===== src/rtl/rectangle128_pkg.sv =====
// rectangle128_pkg
// Shared constants and types for the RECTANGLE-128 sequencing logic.
//   ROUNDS     : number of full rounds; the key schedule holds ROUNDS+1 keys
//   NUM_RK     : number of round keys held in the round-key memory
//   KG_CYCLES  : enabled sub-key generator cycles from restart to last write
//   AW         : round-key memory address width
//   CW         : width of the key-generation and round counters
//   ctrl_state_e : controller state encoding, shared with datapath monitors
//   rk_index() : maps a forward round index to the memory address for the
//                requested direction
package rectangle128_pkg;

  localparam int ROUNDS    = 25;
  localparam int NUM_RK    = ROUNDS + 1;
  localparam int KG_CYCLES = 27;
  localparam int AW        = 5;
  localparam int CW        = 5;

  typedef enum logic [2:0] {
    ST_IDLE  = 3'd0,
    ST_KRST  = 3'd1,
    ST_KGEN  = 3'd2,
    ST_READY = 3'd3,
    ST_RUN   = 3'd4,
    ST_FINAL = 3'd5,
    ST_OUT   = 3'd6
  } ctrl_state_e;

  // Decryption walks the key schedule backwards, so index i maps to
  // ROUNDS-i; encryption uses the index unchanged.
  function automatic logic [AW-1:0] rk_index(input logic dec,
                                             input logic [AW-1:0] idx);
    logic [AW-1:0] addr;
    if (dec) begin
      addr = AW'(ROUNDS) - idx;
    end else begin
      addr = idx;
    end
    return addr;
  endfunction

endpackage


===== src/rtl/rectangle128_rk_addr_gen.sv =====
// rectangle128_rk_addr_gen
// Round counter plus forward/reverse round-key address generation.
// Kept separate so a decryption-only core can reuse the same sequencing.
// Ports:
//   clk, rst_n  : clock and asynchronous active-low reset
//   start       : clear the round counter (block accepted)
//   run         : a full round is executing this cycle; counter advances
//   final_add   : the final key addition is executing this cycle
//   dec         : 1 = walk the key schedule in reverse order
//   last_round  : the round in progress is the last full round
//   raddr       : combinational round-key memory read address
module rectangle128_rk_addr_gen
  import rectangle128_pkg::*;
(
  input  logic          clk,
  input  logic          rst_n,
  input  logic          start,
  input  logic          run,
  input  logic          final_add,
  input  logic          dec,
  output logic          last_round,
  output logic [AW-1:0] raddr
);

  logic [CW-1:0] rnd_q;
  logic [CW-1:0] rnd_d;

  // The counter only moves while rounds execute, so it stops at ROUNDS
  // during the final addition and never wraps.
  always_comb begin
    rnd_d = rnd_q;
    if (start) begin
      rnd_d = '0;
    end else if (run) begin
      rnd_d = rnd_q + CW'(1);
    end
  end

  always_ff @(posedge clk or negedge rst_n) begin
    if (!rst_n) begin
      rnd_q <= '0;
    end else begin
      rnd_q <= rnd_d;
    end
  end

  assign last_round = (rnd_q == CW'(ROUNDS - 1));

  // The final addition uses the key after the last round in the chosen
  // direction: index ROUNDS maps to address ROUNDS (encrypt) or 0 (decrypt).
  // The address is parked at 0 whenever the memory is not being read.
  always_comb begin
    raddr = '0;
    if (run) begin
      raddr = rk_index(dec, AW'(rnd_q));
    end else if (final_add) begin
      raddr = rk_index(dec, AW'(ROUNDS));
    end
  end

endmodule


===== src/rtl/rectangle128_ctrl.sv =====
// rectangle128_ctrl
// Sequencing controller for the RECTANGLE-128 engine. A new key restarts
// and enables the sub-key generator; blocks are only accepted once all
// round keys are in memory. Each block is loaded, run through ROUNDS
// rounds, finished with a key addition and then held until consumed.
// Ports:
//   Clk, RstN           : clock and asynchronous active-low reset
//   key_valid/key_ready : key handshake; key0/key1 captured on handshake
//   kg_key0/kg_key1     : registered key presented to the sub-key generator
//   kg_rst_n, kg_en     : sub-key generator reset and enable
//   key_loaded          : every round key in memory is valid
//   din_valid/din_ready : block handshake; din_dec selects decryption
//   dp_load/dp_round/dp_final : datapath operation strobes
//   dp_dec              : direction of the block in flight
//   rk_raddr            : round-key memory read address
//   dout_valid/dout_ready : result handshake
module rectangle128_ctrl
  import rectangle128_pkg::*;
(
  input  logic          Clk,
  input  logic          RstN,
  input  logic          key_valid,
  output logic          key_ready,
  input  logic [63:0]   key0,
  input  logic [63:0]   key1,
  output logic [63:0]   kg_key0,
  output logic [63:0]   kg_key1,
  output logic          kg_rst_n,
  output logic          kg_en,
  output logic          key_loaded,
  input  logic          din_valid,
  input  logic          din_dec,
  output logic          din_ready,
  output logic          dp_load,
  output logic          dp_round,
  output logic          dp_final,
  output logic          dp_dec,
  output logic [AW-1:0] rk_raddr,
  output logic          dout_valid,
  input  logic          dout_ready
);

  ctrl_state_e   state_q;
  ctrl_state_e   state_d;
  logic [CW-1:0] cnt_q;
  logic [CW-1:0] cnt_d;
  logic [63:0]   kg_key0_q;
  logic [63:0]   kg_key0_d;
  logic [63:0]   kg_key1_q;
  logic [63:0]   kg_key1_d;
  logic          key_loaded_q;
  logic          key_loaded_d;
  logic          dp_dec_q;
  logic          dp_dec_d;
  logic          kg_restart_q;
  logic          kg_restart_d;

  logic          key_ready_c;
  logic          accept_key;
  logic          rnd_start;
  logic          last_round;

  // Next-state and strobe logic. A key offered alongside a block in READY
  // takes priority, and din_ready is withdrawn in that cycle so the block
  // is never accepted against keys that are about to be replaced.
  always_comb begin
    state_d      = state_q;
    cnt_d        = cnt_q;
    kg_key0_d    = kg_key0_q;
    kg_key1_d    = kg_key1_q;
    key_loaded_d = key_loaded_q;
    dp_dec_d     = dp_dec_q;
    key_ready_c  = 1'b0;
    accept_key   = 1'b0;
    din_ready    = 1'b0;
    dp_load      = 1'b0;
    kg_en        = 1'b0;
    dp_round     = 1'b0;
    dp_final     = 1'b0;
    dout_valid   = 1'b0;
    rnd_start    = 1'b0;

    unique case (state_q)
      ST_IDLE: begin
        key_ready_c = 1'b1;
        accept_key  = key_valid;
      end
      ST_READY: begin
        key_ready_c = 1'b1;
        din_ready   = !key_valid;
        if (key_valid) begin
          accept_key = 1'b1;
        end else if (din_valid) begin
          dp_load   = 1'b1;
          dp_dec_d  = din_dec;
          rnd_start = 1'b1;
          state_d   = ST_RUN;
        end
      end
      ST_KRST: begin
        cnt_d   = '0;
        state_d = ST_KGEN;
      end
      ST_KGEN: begin
        kg_en = 1'b1;
        if (cnt_q == CW'(KG_CYCLES - 1)) begin
          key_loaded_d = 1'b1;
          state_d      = ST_READY;
        end else begin
          cnt_d = cnt_q + CW'(1);
        end
      end
      ST_RUN: begin
        dp_round = 1'b1;
        if (last_round) begin
          state_d = ST_FINAL;
        end
      end
      ST_FINAL: begin
        dp_final = 1'b1;
        state_d  = ST_OUT;
      end
      ST_OUT: begin
        dout_valid = 1'b1;
        if (dout_ready) begin
          state_d = ST_READY;
        end
      end
      default: begin
        state_d = ST_IDLE;
      end
    endcase

    // The old schedule is invalid as soon as a new key is taken.
    if (accept_key) begin
      kg_key0_d    = key0;
      kg_key1_d    = key1;
      key_loaded_d = 1'b0;
      state_d      = ST_KRST;
    end

    // Registering the restart keeps glitches off the generator's reset.
    kg_restart_d = (state_d == ST_KRST);
  end

  // State and captured-context registers.
  always_ff @(posedge Clk or negedge RstN) begin
    if (!RstN) begin
      state_q      <= ST_IDLE;
      cnt_q        <= '0;
      kg_key0_q    <= '0;
      kg_key1_q    <= '0;
      key_loaded_q <= 1'b0;
      dp_dec_q     <= 1'b0;
      kg_restart_q <= 1'b0;
    end else begin
      state_q      <= state_d;
      cnt_q        <= cnt_d;
      kg_key0_q    <= kg_key0_d;
      kg_key1_q    <= kg_key1_d;
      key_loaded_q <= key_loaded_d;
      dp_dec_q     <= dp_dec_d;
      kg_restart_q <= kg_restart_d;
    end
  end

  rectangle128_rk_addr_gen u_rk_addr_gen (
    .clk        (Clk),
    .rst_n      (RstN),
    .start      (rnd_start),
    .run        (dp_round),
    .final_add  (dp_final),
    .dec        (dp_dec_q),
    .last_round (last_round),
    .raddr      (rk_raddr)
  );

  // key_ready is held low while reset is asserted so that every handshake
  // output is quiet during reset, even though IDLE would otherwise offer it.
  assign key_ready  = key_ready_c & RstN;
  assign kg_rst_n   = RstN & ~kg_restart_q;
  assign kg_key0    = kg_key0_q;
  assign kg_key1    = kg_key1_q;
  assign key_loaded = key_loaded_q;
  assign dp_dec     = dp_dec_q;

endmodule


===== config.mk =====
export PLATFORM = ihp-sg13g2
export DESIGN_NAME = rectangle128_ctrl
export DESIGN_NICKNAME = d
export VERILOG_FILES = /design/src/rtl/rectangle128_pkg.sv /design/src/rtl/rectangle128_rk_addr_gen.sv /design/src/rtl/rectangle128_ctrl.sv
export SDC_FILE = /design/constraint.sdc
export NUM_CORES = 1
export LEC_CHECK = 0
export BUFFER_PORTS_ARGS = -buffer_cell sg13g2_buf_2
export CORE_MARGIN = 22
export CORE_UTILIZATION = 45
export DETAILED_ROUTE_END_ITERATION = 12
export GPL_TIMING_DRIVEN = 0
export PLACE_DENSITY = 0.84
export SLEW_MARGIN = 20
export SYNTH_ARGS = -nofsm -noshare
export SYNTH_HDL_FRONTEND = slang
export SYNTH_HIERARCHICAL = 1
export SYNTH_SLANG_ARGS = --single-unit

===== constraint.sdc =====
create_clock -name Clk -period 1.6 [get_ports Clk]
set_clock_uncertainty 0.05 [all_clocks]
set_input_delay 0.08 -clock Clk [delete_from_list [all_inputs] [get_ports Clk]]
set_output_delay 0.08 -clock Clk [all_outputs]
set_load 0.05 [all_outputs]

==> results.yml, run 1 <==
timing:
  tightest_slew_ns: 0.276
  finalHoldViolations: 0
  slew_headroom_pct: 89.0
  min_period_ns: 1.55
  slew_viol_final: 0
  max_clock_freq_mhz: 647
  timing.setup.tns_ns: 0
  drv_fanout: 1
  finalCritPeriodShare_pct: 96.7
  final-setup-viol-count: 0
routing:
  wl_metal4_microns: 1380
  via_count: 5441
  wl_metal3_microns: 14000
  drt-total-wl_microns: 34600
  vias_per_cell: 5.86
  drt_iter0_drc: 471
  wl_per_cell_microns: 37.3
  antenna_left: 0
  wl_metal2_microns: 19200
  dr.pass1.iters: 4
  drc: 0
floorplan:
  tap_cells: 0
  die_w_microns: 200
  ios: 277
  initial_core_util_pct: 45.5
  rows: 41
  dieArea_sq_um: 40200
  die_y_microns: 200
  coreArea_sq_um: 24200
critical_path:
  r2r_end: "kg_key1[38]"
  critPathLaunchType: "flop"
  r2r_slack_ns: 0.08
  setup.worst_path.start: "state_q[0]"
  end_kind: "output pin"
  crit_path_end: "rk_raddr[3]"
  cp.arrival_ns: 1.42
  path_class: "flop to output pin"
  regToRegStartpoint: "state_q[1]"
  r2r_cells: 10
  critPathRequiredTime_ns: 1.47
  path_max_fanout: 8
finish:
  drive_gt1_share_pct: 40.7
  synthToLayoutAreaGrowth_pct: 63.0
  antenna_cells: 0
  final_core_util_pct: 74.2
  nets: 1049
  fillers: 802
power:
  powerDensity_nw_per_um2: 1130
  p_leak_nw: 627
  vdd_ir_drop_max_v: 0.0105
yosys:
  synthesis.nets: 531
  synth_area_per_cell_sq_um: 27.7
  yosysWarnings: 4
  synth_cells: 397
  netlist_area_sq_um: 11000
  yosysSeqAreaShare_pct: 64.1
  ys_seq_elements: 144
  ys_types: 29
cts:
  cts_tree: "built"
  insertion_delay_ns: 0.37
  root_buffer: "buf_8"
  cts_buffers: 49
  clock-sinks: 144
  htree_levels: 5
  cts_buffer_depth: 3
  clkTransAtPathRegs_ns: 0.03
outcome:
  outcome: "finished with violations"
  violations: "fanout limit"
place:
  io_buffers: 276
  post-dp-hpwl_microns: 22400
  gp_congestion: 0.639
global_routing:
  grt_max_degree: 17
  track_usage_pct: 11.4
  grt_pass1_vias: 5784
  antenna_found_initial: 0
  grt_overflow: 0
  grt_pass1_wl_microns: 49200
run:
  cap_viol_max_count: 0
hold_path:
  hold_class: "primary input to asynchronous set/reset pin"
## layer usage
layer   track usage, %  share of wire [%]
Metal2            30.6                 56
Metal5               0              0.014
Metal4           0.586                4.0
Metal3            16.0                 40
## logic make-up after synthesis
group,Yosys count,synth area share (%)
buffers and inverters,26,5.93
DFF,144,64.1
AOI/OAI and AO/OA,28,2.55
and+or+nand+nor,61,4.88
muxes,132,21.8
xor gates and xnor gates,6,0.791
## placed cells by master, fill, tap and decap left out, types with 2 or more instances in the layout
cell type / count
buf_2: 284
dfrbpq_1: 141
dlygate4sd3_1: 133
mux2_1: 132
buf_8: 46
buf_1: 40
buf_16: 27
inv_1: 21
nor2_1: 12
o21ai_1: 11
nor2b_1: 8
nand2_1: 8
a22oi_1: 6
a21oi_1: 5
nand3_1: 5
buf_4: 5
and2_1: 4
nand2b_1: 4
nand2_2: 3
a21oi_2: 3
nor3_1: 3
nand4_1: 3
a21o_1: 3
dfrbpq_2: 3
xnor2_1: 3
xor2_1: 3
nor2_2: 2
or2_1: 2
inv_2: 2
and3_1: 2
## synth_stat cells, drive strengths merged
cell	number	share of area, %
nor3	4	0.33
nand2b	5	0.41
nand3	5	0.41
a21o	3	0.35
or4	1	0.13
a21oi	8	0.71
nor2b	8	0.66
nor2	14	0.96
nand2	11	0.76
a22oi	6	0.59
and2	5	0.41
xnor2	3	0.40
nand4	3	0.30
xor2	3	0.40
inv	7	0.35
nand3b	1	0.12
o21ai	11	0.91
mux2	132	22
buf	19	5.6
or2	2	0.16
dfrbpq	144	64
and3	2	0.23
## worst max-delay path, cell delays in order, from the launching register on
cell      delay (ns)
dfrbpq_2        0.18
buf_2           0.10
buf_8           0.09
nor2_2          0.06
and2_2          0.13
buf_8           0.08
buf_8           0.07
nand2_1         0.06
a21oi_2         0.07
a21o_1          0.10
buf_8           0.09
## sequential cells by signal, summed over array words and instances (netlist names)
name / flops
cnt_q: 5
kg_key1: 64
kg_key0: 64
kg_restart_q: 1
u_rk_addr_gen/rnd_q: 5
state_q: 3
key_loaded: 1
dp_dec: 1
## report_power, final
group	switching [mW]	total (mW)	internal, mW
logic	4.64	7.82	3.18
registers	0.779	8.10	7.33
clock network	1.38	4.37	2.99
## what timing repair did
item	4_1_cts	5_1_grt
setup endpoints to repair	96	41
pin swaps	3	4
endpoints found under the hold margin	132	1
hold buffers	132	1
resized for setup	38	16
setup buffers	6	4
## final cells by class
| cell class | instances | area (sq um) | share of cell area (%) |
|---|---|---|---|
| multi-input combinational | 227 | 3340 | 18.6 |
| buffer | 19 | 648 | 3.61 |
| timing repair buffer | 467 | 5270 | 29.4 |
| clock inverter | 16 | 87.1 | 0.485 |
| clock buffer | 49 | 1500 | 8.38 |
| inverter | 7 | 41.7 | 0.233 |
| sequential | 144 | 7060 | 39.3 |
## how the worst min path moves through the flow
| stage | slack, ns | startpoint | depth (start not counted) | endpoint |
|---|---|---|---|---|
| after floorplan | 0.13 | RstN | 0 | cnt_q[0] |
| after global placement | 0.22 | key0[16] | 2 | kg_key0[16] |
| after detailed placement | 0.22 | din_dec | 2 | dp_dec |
| after CTS | 0.02 | key_valid | 3 | state_q[0] |
| after global routing | 0.16 | RstN | 3 | kg_key0[54] |
| final | 0.16 | RstN | 3 | kg_key0[59] |
## through the flow
step	setup slack [ns]	cell area, sq um	total power, mW	hold WS, ns	instances
after detailed placement	-0.567	13900	15.3	0.224	721
after global placement	-0.492	13500	15.0	0.221	673
after CTS	0.000678	17800	19.9	0.0194	924
after global routing	-0.0154	17900	20.9	0.162	929
final	0.0534	17900	20.3	0.161	929
after floorplan	0.143	11000	13.0	0.127	397
(Power assumes the default switching activity.)
==> run 2: changes to the inputs <==
==> constraint.sdc (replaced) <==
create_clock -name Clk -period 1.6 [get_ports Clk]
set_clock_uncertainty 0.05 [all_clocks]
set_input_delay 0.16 -clock Clk [delete_from_list [all_inputs] [get_ports Clk]]
set_output_delay 0.16 -clock Clk [all_outputs]
set_load 0.05 [all_outputs]
==> run 2 against run 1 <==
- the flow still finishes with violations (fanout limit)
- cell count up 1.7%
- die area unchanged
- sequential share of layout area fell by 0.29 points
==> results.yml, run 2 (synthesized netlist as in run 1, its figures left out) <==
routing:
  via_count: 5597
  dr.pass1.iters: 4
  drt_iter0_drc: 479
  drc: 0
  drt-total-wl_microns: 35700
  wl_per_cell_microns: 37.7
  vias_per_cell: 5.92
  antenna_left: 0
hold_path:
  min_from: "key_valid"
  hold_path_depth: 4
  hold_class: "primary input to flop"
  min_to: "state_q[1]"
cts:
  cts_tree: "built"
  htree_levels: 5
  clkTransAtPathRegs_ns: 0.03
  root_buffer: "buf_8"
  cts_buffers: 49
  insertion_delay_ns: 0.37
  clock-sinks: 144
  cts_buffer_depth: 3
global_routing:
  use_metal3_pct: 16.4
  grt_overflow: 0
  metal2_usage_pct: 32.1
  grt_pass1_vias: 5898
  track_usage_pct: 11.8
  antenna_found_initial: 0
  grt_pass1_wl_microns: 51000
  grt_busiest_layer: "Metal2"
  grt_max_degree: 17
  use_metal4_pct: 0.485
critical_path:
  critPathLaunchType: "flop"
  r2r_slack_ns: 0.08
  critPathRequiredTime_ns: 1.39
  regToRegStartpoint: "state_q[0]"
  path_class: "flop to output pin"
  max_stage_delay_ns: 0.19
  r2r_end: "kg_key1[46]"
  path_max_fanout: 6
  crit_slowest_cell: "dfrbpq_2"
  r2r_cells: 9
  cp_top_family: "buffers and inverters"
  worst-path-buf-inv: 5
  end_kind: "output pin"
  cp.arrival_ns: 1.32
  path_cells: "buf_8, nor2_2, and2_2, buf_8, buf_16, buf_2, and2_1, buf_2"
floorplan:
  die_w_microns: 200
  coreArea_sq_um: 24200
  dieArea_sq_um: 40200
  initial_core_util_pct: 45.5
  die_y_microns: 200
  rows: 41
  ios: 277
  tap_cells: 0
timing:
  max_clock_freq_mhz: 654
  min_period_ns: 1.53
  rsz0062_at_grt: "yes"
  tightest_slew_ns: 0.293
  drv_fanout: 1
  fin_ws_ns: 0.0698
  slew_viol_final: 0
  slew_headroom_pct: 88.3
  finalCritPeriodShare_pct: 95.6
  finalHoldViolations: 0
  final-setup-viol-count: 0
place:
  gp_congestion: 0.639
  dp_cells: 721
  post-dp-hpwl_microns: 22400
  io_buffers: 276
  post-place-ws_ns: -0.567
power:
  p_leak_nw: 617
  powerDensity_nw_per_um2: 1130
  vdd_ir_drop_max_v: 0.0149
finish:
  synthToLayoutAreaGrowth_pct: 64.2
  drive_gt1_share_pct: 40.3
  fillers: 809
  final_cell_mix: "buf_2, dfrbpq_1, mux2_1, dlygate4sd3_1, buf_1"
  final_cell_count_no_fill: 945
  nets: 1065
  final_common_cell: "buf_2"
  antenna_cells: 0
run:
  cap_viol_max_count: 0
outcome:
  outcome: "finished with violations"
  violations: "fanout limit"
## run 2: cell types whose count changed in the layout (fill, tap and decap cells not counted), sizes merged
cell | previous run | this run
buf | 402 | 420
dlygate4sd3 | 133 | 131
## run 2: layout make-up
class                      count  area [sq um]  area share [%]
buffer                        18           639            3.53
clock buffer                  49          1500            8.32
clock inverter                16          87.1           0.482
inverter                       7          43.5           0.241
multi-input combinational    227          3350            18.5
sequential                   144          7060            39.0
timing repair buffer         484          5400            29.9
## run 2: worst reg2reg max path: cells and delay by family (launching register included)
kind | cells | stage delay, ns
DFF | 1 | 0.20
and+or+nand+nor | 2 | 0.27
muxes | 1 | 0.18
buffers and inverters | 5 | 0.60
AOI/OAI and AO/OA | 1 | 0.09
## run 2: what timing repair did
action,CTS,global route
endpoints found under the setup margin,97,90
hold endpoints to repair,131,0
setup buffers,24,9
hold buffers,131,0
cloned,0,0
gates resized for setup,48,14
pin swaps,6,5
## run 2: metal layers
metal / share of wire [%] / routed length [microns]
Metal2: 56 / 20000
Metal3: 40 / 14300
Metal4: 3.7 / 1330
Metal5: 0.034 / 12
## run 2: where the power goes
part	switching (mW)	internal [mW]
clock network	1.38	2.99
logic	4.70	3.22
registers	0.790	7.33
total	6.87	13.5
## run 2: worst max-delay path by stage
stage,from,to,slack [ns],depth (start not counted)
global placement,RstN,kg_rst_n,-0.65,3
finish,state_q[1],rk_raddr[1],0.07,8
global route,state_q[0],rk_raddr[3],0.0009,9
floorplan,state_q[0],rk_raddr[3],0.08,7
detailed placement,state_q[1],kg_key1[38],-0.57,10
CTS,state_q[0],rk_raddr[4],-0.02,9
## run 2: stage by stage
| step | util, % | hold WS [ns] | power [mW] | area (sq um) | TNS, ns |
|---|---|---|---|---|---|
| 2_1_floorplan | - | 0.207 | 13.0 | 11000 | 0 |
| 3_3_place_gp | 55.9 | 0.230 | 15.0 | 13500 | -69.01 |
| 3_5_place_dp | 57.4 | 0.252 | 15.3 | 13900 | -40.24 |
| 4_1_cts | 74.5 | 0.0196 | 20.0 | 18000 | -0.0160 |
| 5_1_grt | 74.8 | 0.0375 | 21.0 | 18100 | 0 |
| 6_report | 74.8 | 0.0344 | 20.4 | 18100 | 0 |
==> run 3: changes to the inputs <==
CTS_BUF_LIST = sg13g2_buf_8   (was default)
==> run 3 against run 2 <==
- the run still ends with fanout limit unresolved
- sequential cell count unchanged
- non-clock buffer count decreased by 31
- worst hold slack got worse by 0.021 ns
- power decreased by 4.7%
- critical path depth increased by 1
- setup slack got worse by 0.044 ns
- design area decreased by 4.2%
- clock power decreased by 19%
- wire length decreased by 2.3%
- critical path type unchanged
- largest power group unchanged
==> results.yml, run 3 (synthesized netlist as in run 1, its figures left out) <==
outcome:
  outcome: "finished with violations"
  violations: "fanout limit"
global_routing:
  grt_pass1_wl_microns: 46900
  grt_pass1_vias: 5694
  track_usage_pct: 10.7
  grt_max_degree: 17
  grt_overflow: 0
  antenna_found_initial: 0
power:
  p_leak_nw: 642
  vdd_ir_drop_max_v: 0.0191
  p_total_mw: 19.4
  powerDensity_nw_per_um2: 1120
timing:
  final-setup-viol-count: 0
  slew_headroom_pct: 89.2
  min_period_ns: 1.57
  finalHoldWorstSlack_ns: 0.0130
  max_clock_freq_mhz: 635
  tightest_slew_ns: 0.270
  slew_viol_final: 0
  rsz0062_at_grt: "yes"
  drv_fanout: 1
  finalCritPeriodShare_pct: 98.4
  finalHoldViolations: 0
  timing.setup.tns_ns: 0
place:
  gp_congestion: 0.639
  io_buffers: 276
  post-dp-hpwl_microns: 22400
cts:
  clock-sinks: 144
  root_buffer: "buf_8"
  clkTransAtPathRegs_ns: 0.03
  cts_tree: "built"
  cts_buffers: 49
  cts_buffer_depth: 3
  insertion_delay_ns: 0.30
  htree_levels: 5
finish:
  synthToLayoutAreaGrowth_pct: 57.3
  antenna_cells: 0
  drive_gt1_share_pct: 41.1
  final_core_util_pct: 71.6
  final_common_cell: "buf_2"
  nets: 1034
  final_cell_mix: "buf_2, dfrbpq_1, mux2_1, dlygate4sd3_1, buf_8"
critical_path:
  path_max_fanout: 8
  cp.arrival_ns: 1.36
  path_cells: "buf_2, buf_8, nor2_2, and2_2, buf_2, nand2b_2, a21oi_2, a21o_1, buf_8"
  crit_slowest_cell: "dfrbpq_2"
  path_class: "flop to output pin"
  max_stage_delay_ns: 0.18
  end_kind: "output pin"
  critPathRequiredTime_ns: 1.39
  critPathLaunchType: "flop"
floorplan:
  die_w_microns: 200
  dieArea_sq_um: 40200
  ios: 277
  rows: 41
  tap_cells: 0
  coreArea_sq_um: 24200
  die_y_microns: 200
  initial_core_util_pct: 45.5
routing:
  wl_metal4_microns: 1280
  wl_metal2_microns: 19400
  drt-total-wl_microns: 34800
  dr.pass1.iters: 5
  via_count: 5416
  wl_metal3_microns: 14100
  drc: 0
  drt_iter0_drc: 412
  wl_per_cell_microns: 38.1
  antenna_left: 0
  vias_per_cell: 5.93
run:
  cap_viol_max_count: 0
hold_path:
  hold_class: "primary input to flop"
[run 3: worst paths after layout]
check,start,end,slack [ns],cells past startpoint
min in group asynchronous,RstN,kg_key0[28],0.32,3
min,key1[43],kg_key1[43],0.01,2
max reg2reg,state_q[1],kg_key1[18],0.05,10
min reg2reg,key_loaded,key_loaded,0.26,2
max,state_q[0],rk_raddr[4],0.03,9
max in group asynchronous,RstN,kg_key0[7],0.39,6
[run 3: per-stage QoR]
step	area, sq um	worst slack, ns	cells
global route	17300	-0.0409	914
detailed placement	13900	-0.567	721
finish	17300	0.0256	914
CTS	17000	-0.00540	895
global placement	13500	-0.652	673
floorplan	11000	0.0794	397
[run 3: per-layer routing]
layer   up-vias  share of wire (%)  GRT usage [%]
Metal1     2548                  -              -
Metal2     2653                 56           28.4
Metal3      207                 41           15.8
Metal4        8                3.7          0.135
Metal5        -              0.049              0
[run 3: timing repair]
action,CTS,global route
resized for setup,39,14
setup endpoints to repair,97,85
hold endpoints to repair,103,12
cloned,0,0
setup buffers,6,7
pin swaps,3,2
hold buffers,103,12
[run 3: area by class of cell]
| class | count | area [sq um] |
|---|---|---|
| sequential | 144 | 7060 |
| fill | 889 | 6860 |
| timing repair buffer | 452 | 4990 |
| multi-input combinational | 227 | 3330 |
| clock buffer | 49 | 1160 |
| buffer | 19 | 648 |
| clock inverter | 16 | 87.1 |
| inverter | 7 | 41.7 |
[run 3: worst max-delay path: cells and delay by family (launching register included)]
family / cells / cell delay, ns
AO/OA/AOI/OAI: 2 / 0.20
buffers and inverters: 4 / 0.39
flip-flops: 1 / 0.18
AND/OR/NAND/NOR: 3 / 0.30
[run 3: power breakdown]
part	switching (mW)	internal, mW	total (mW)
logic	4.66	3.15	7.81
clock network	1.25	2.27	3.52
registers	0.788	7.32	8.11
total	6.70	12.7	19.4
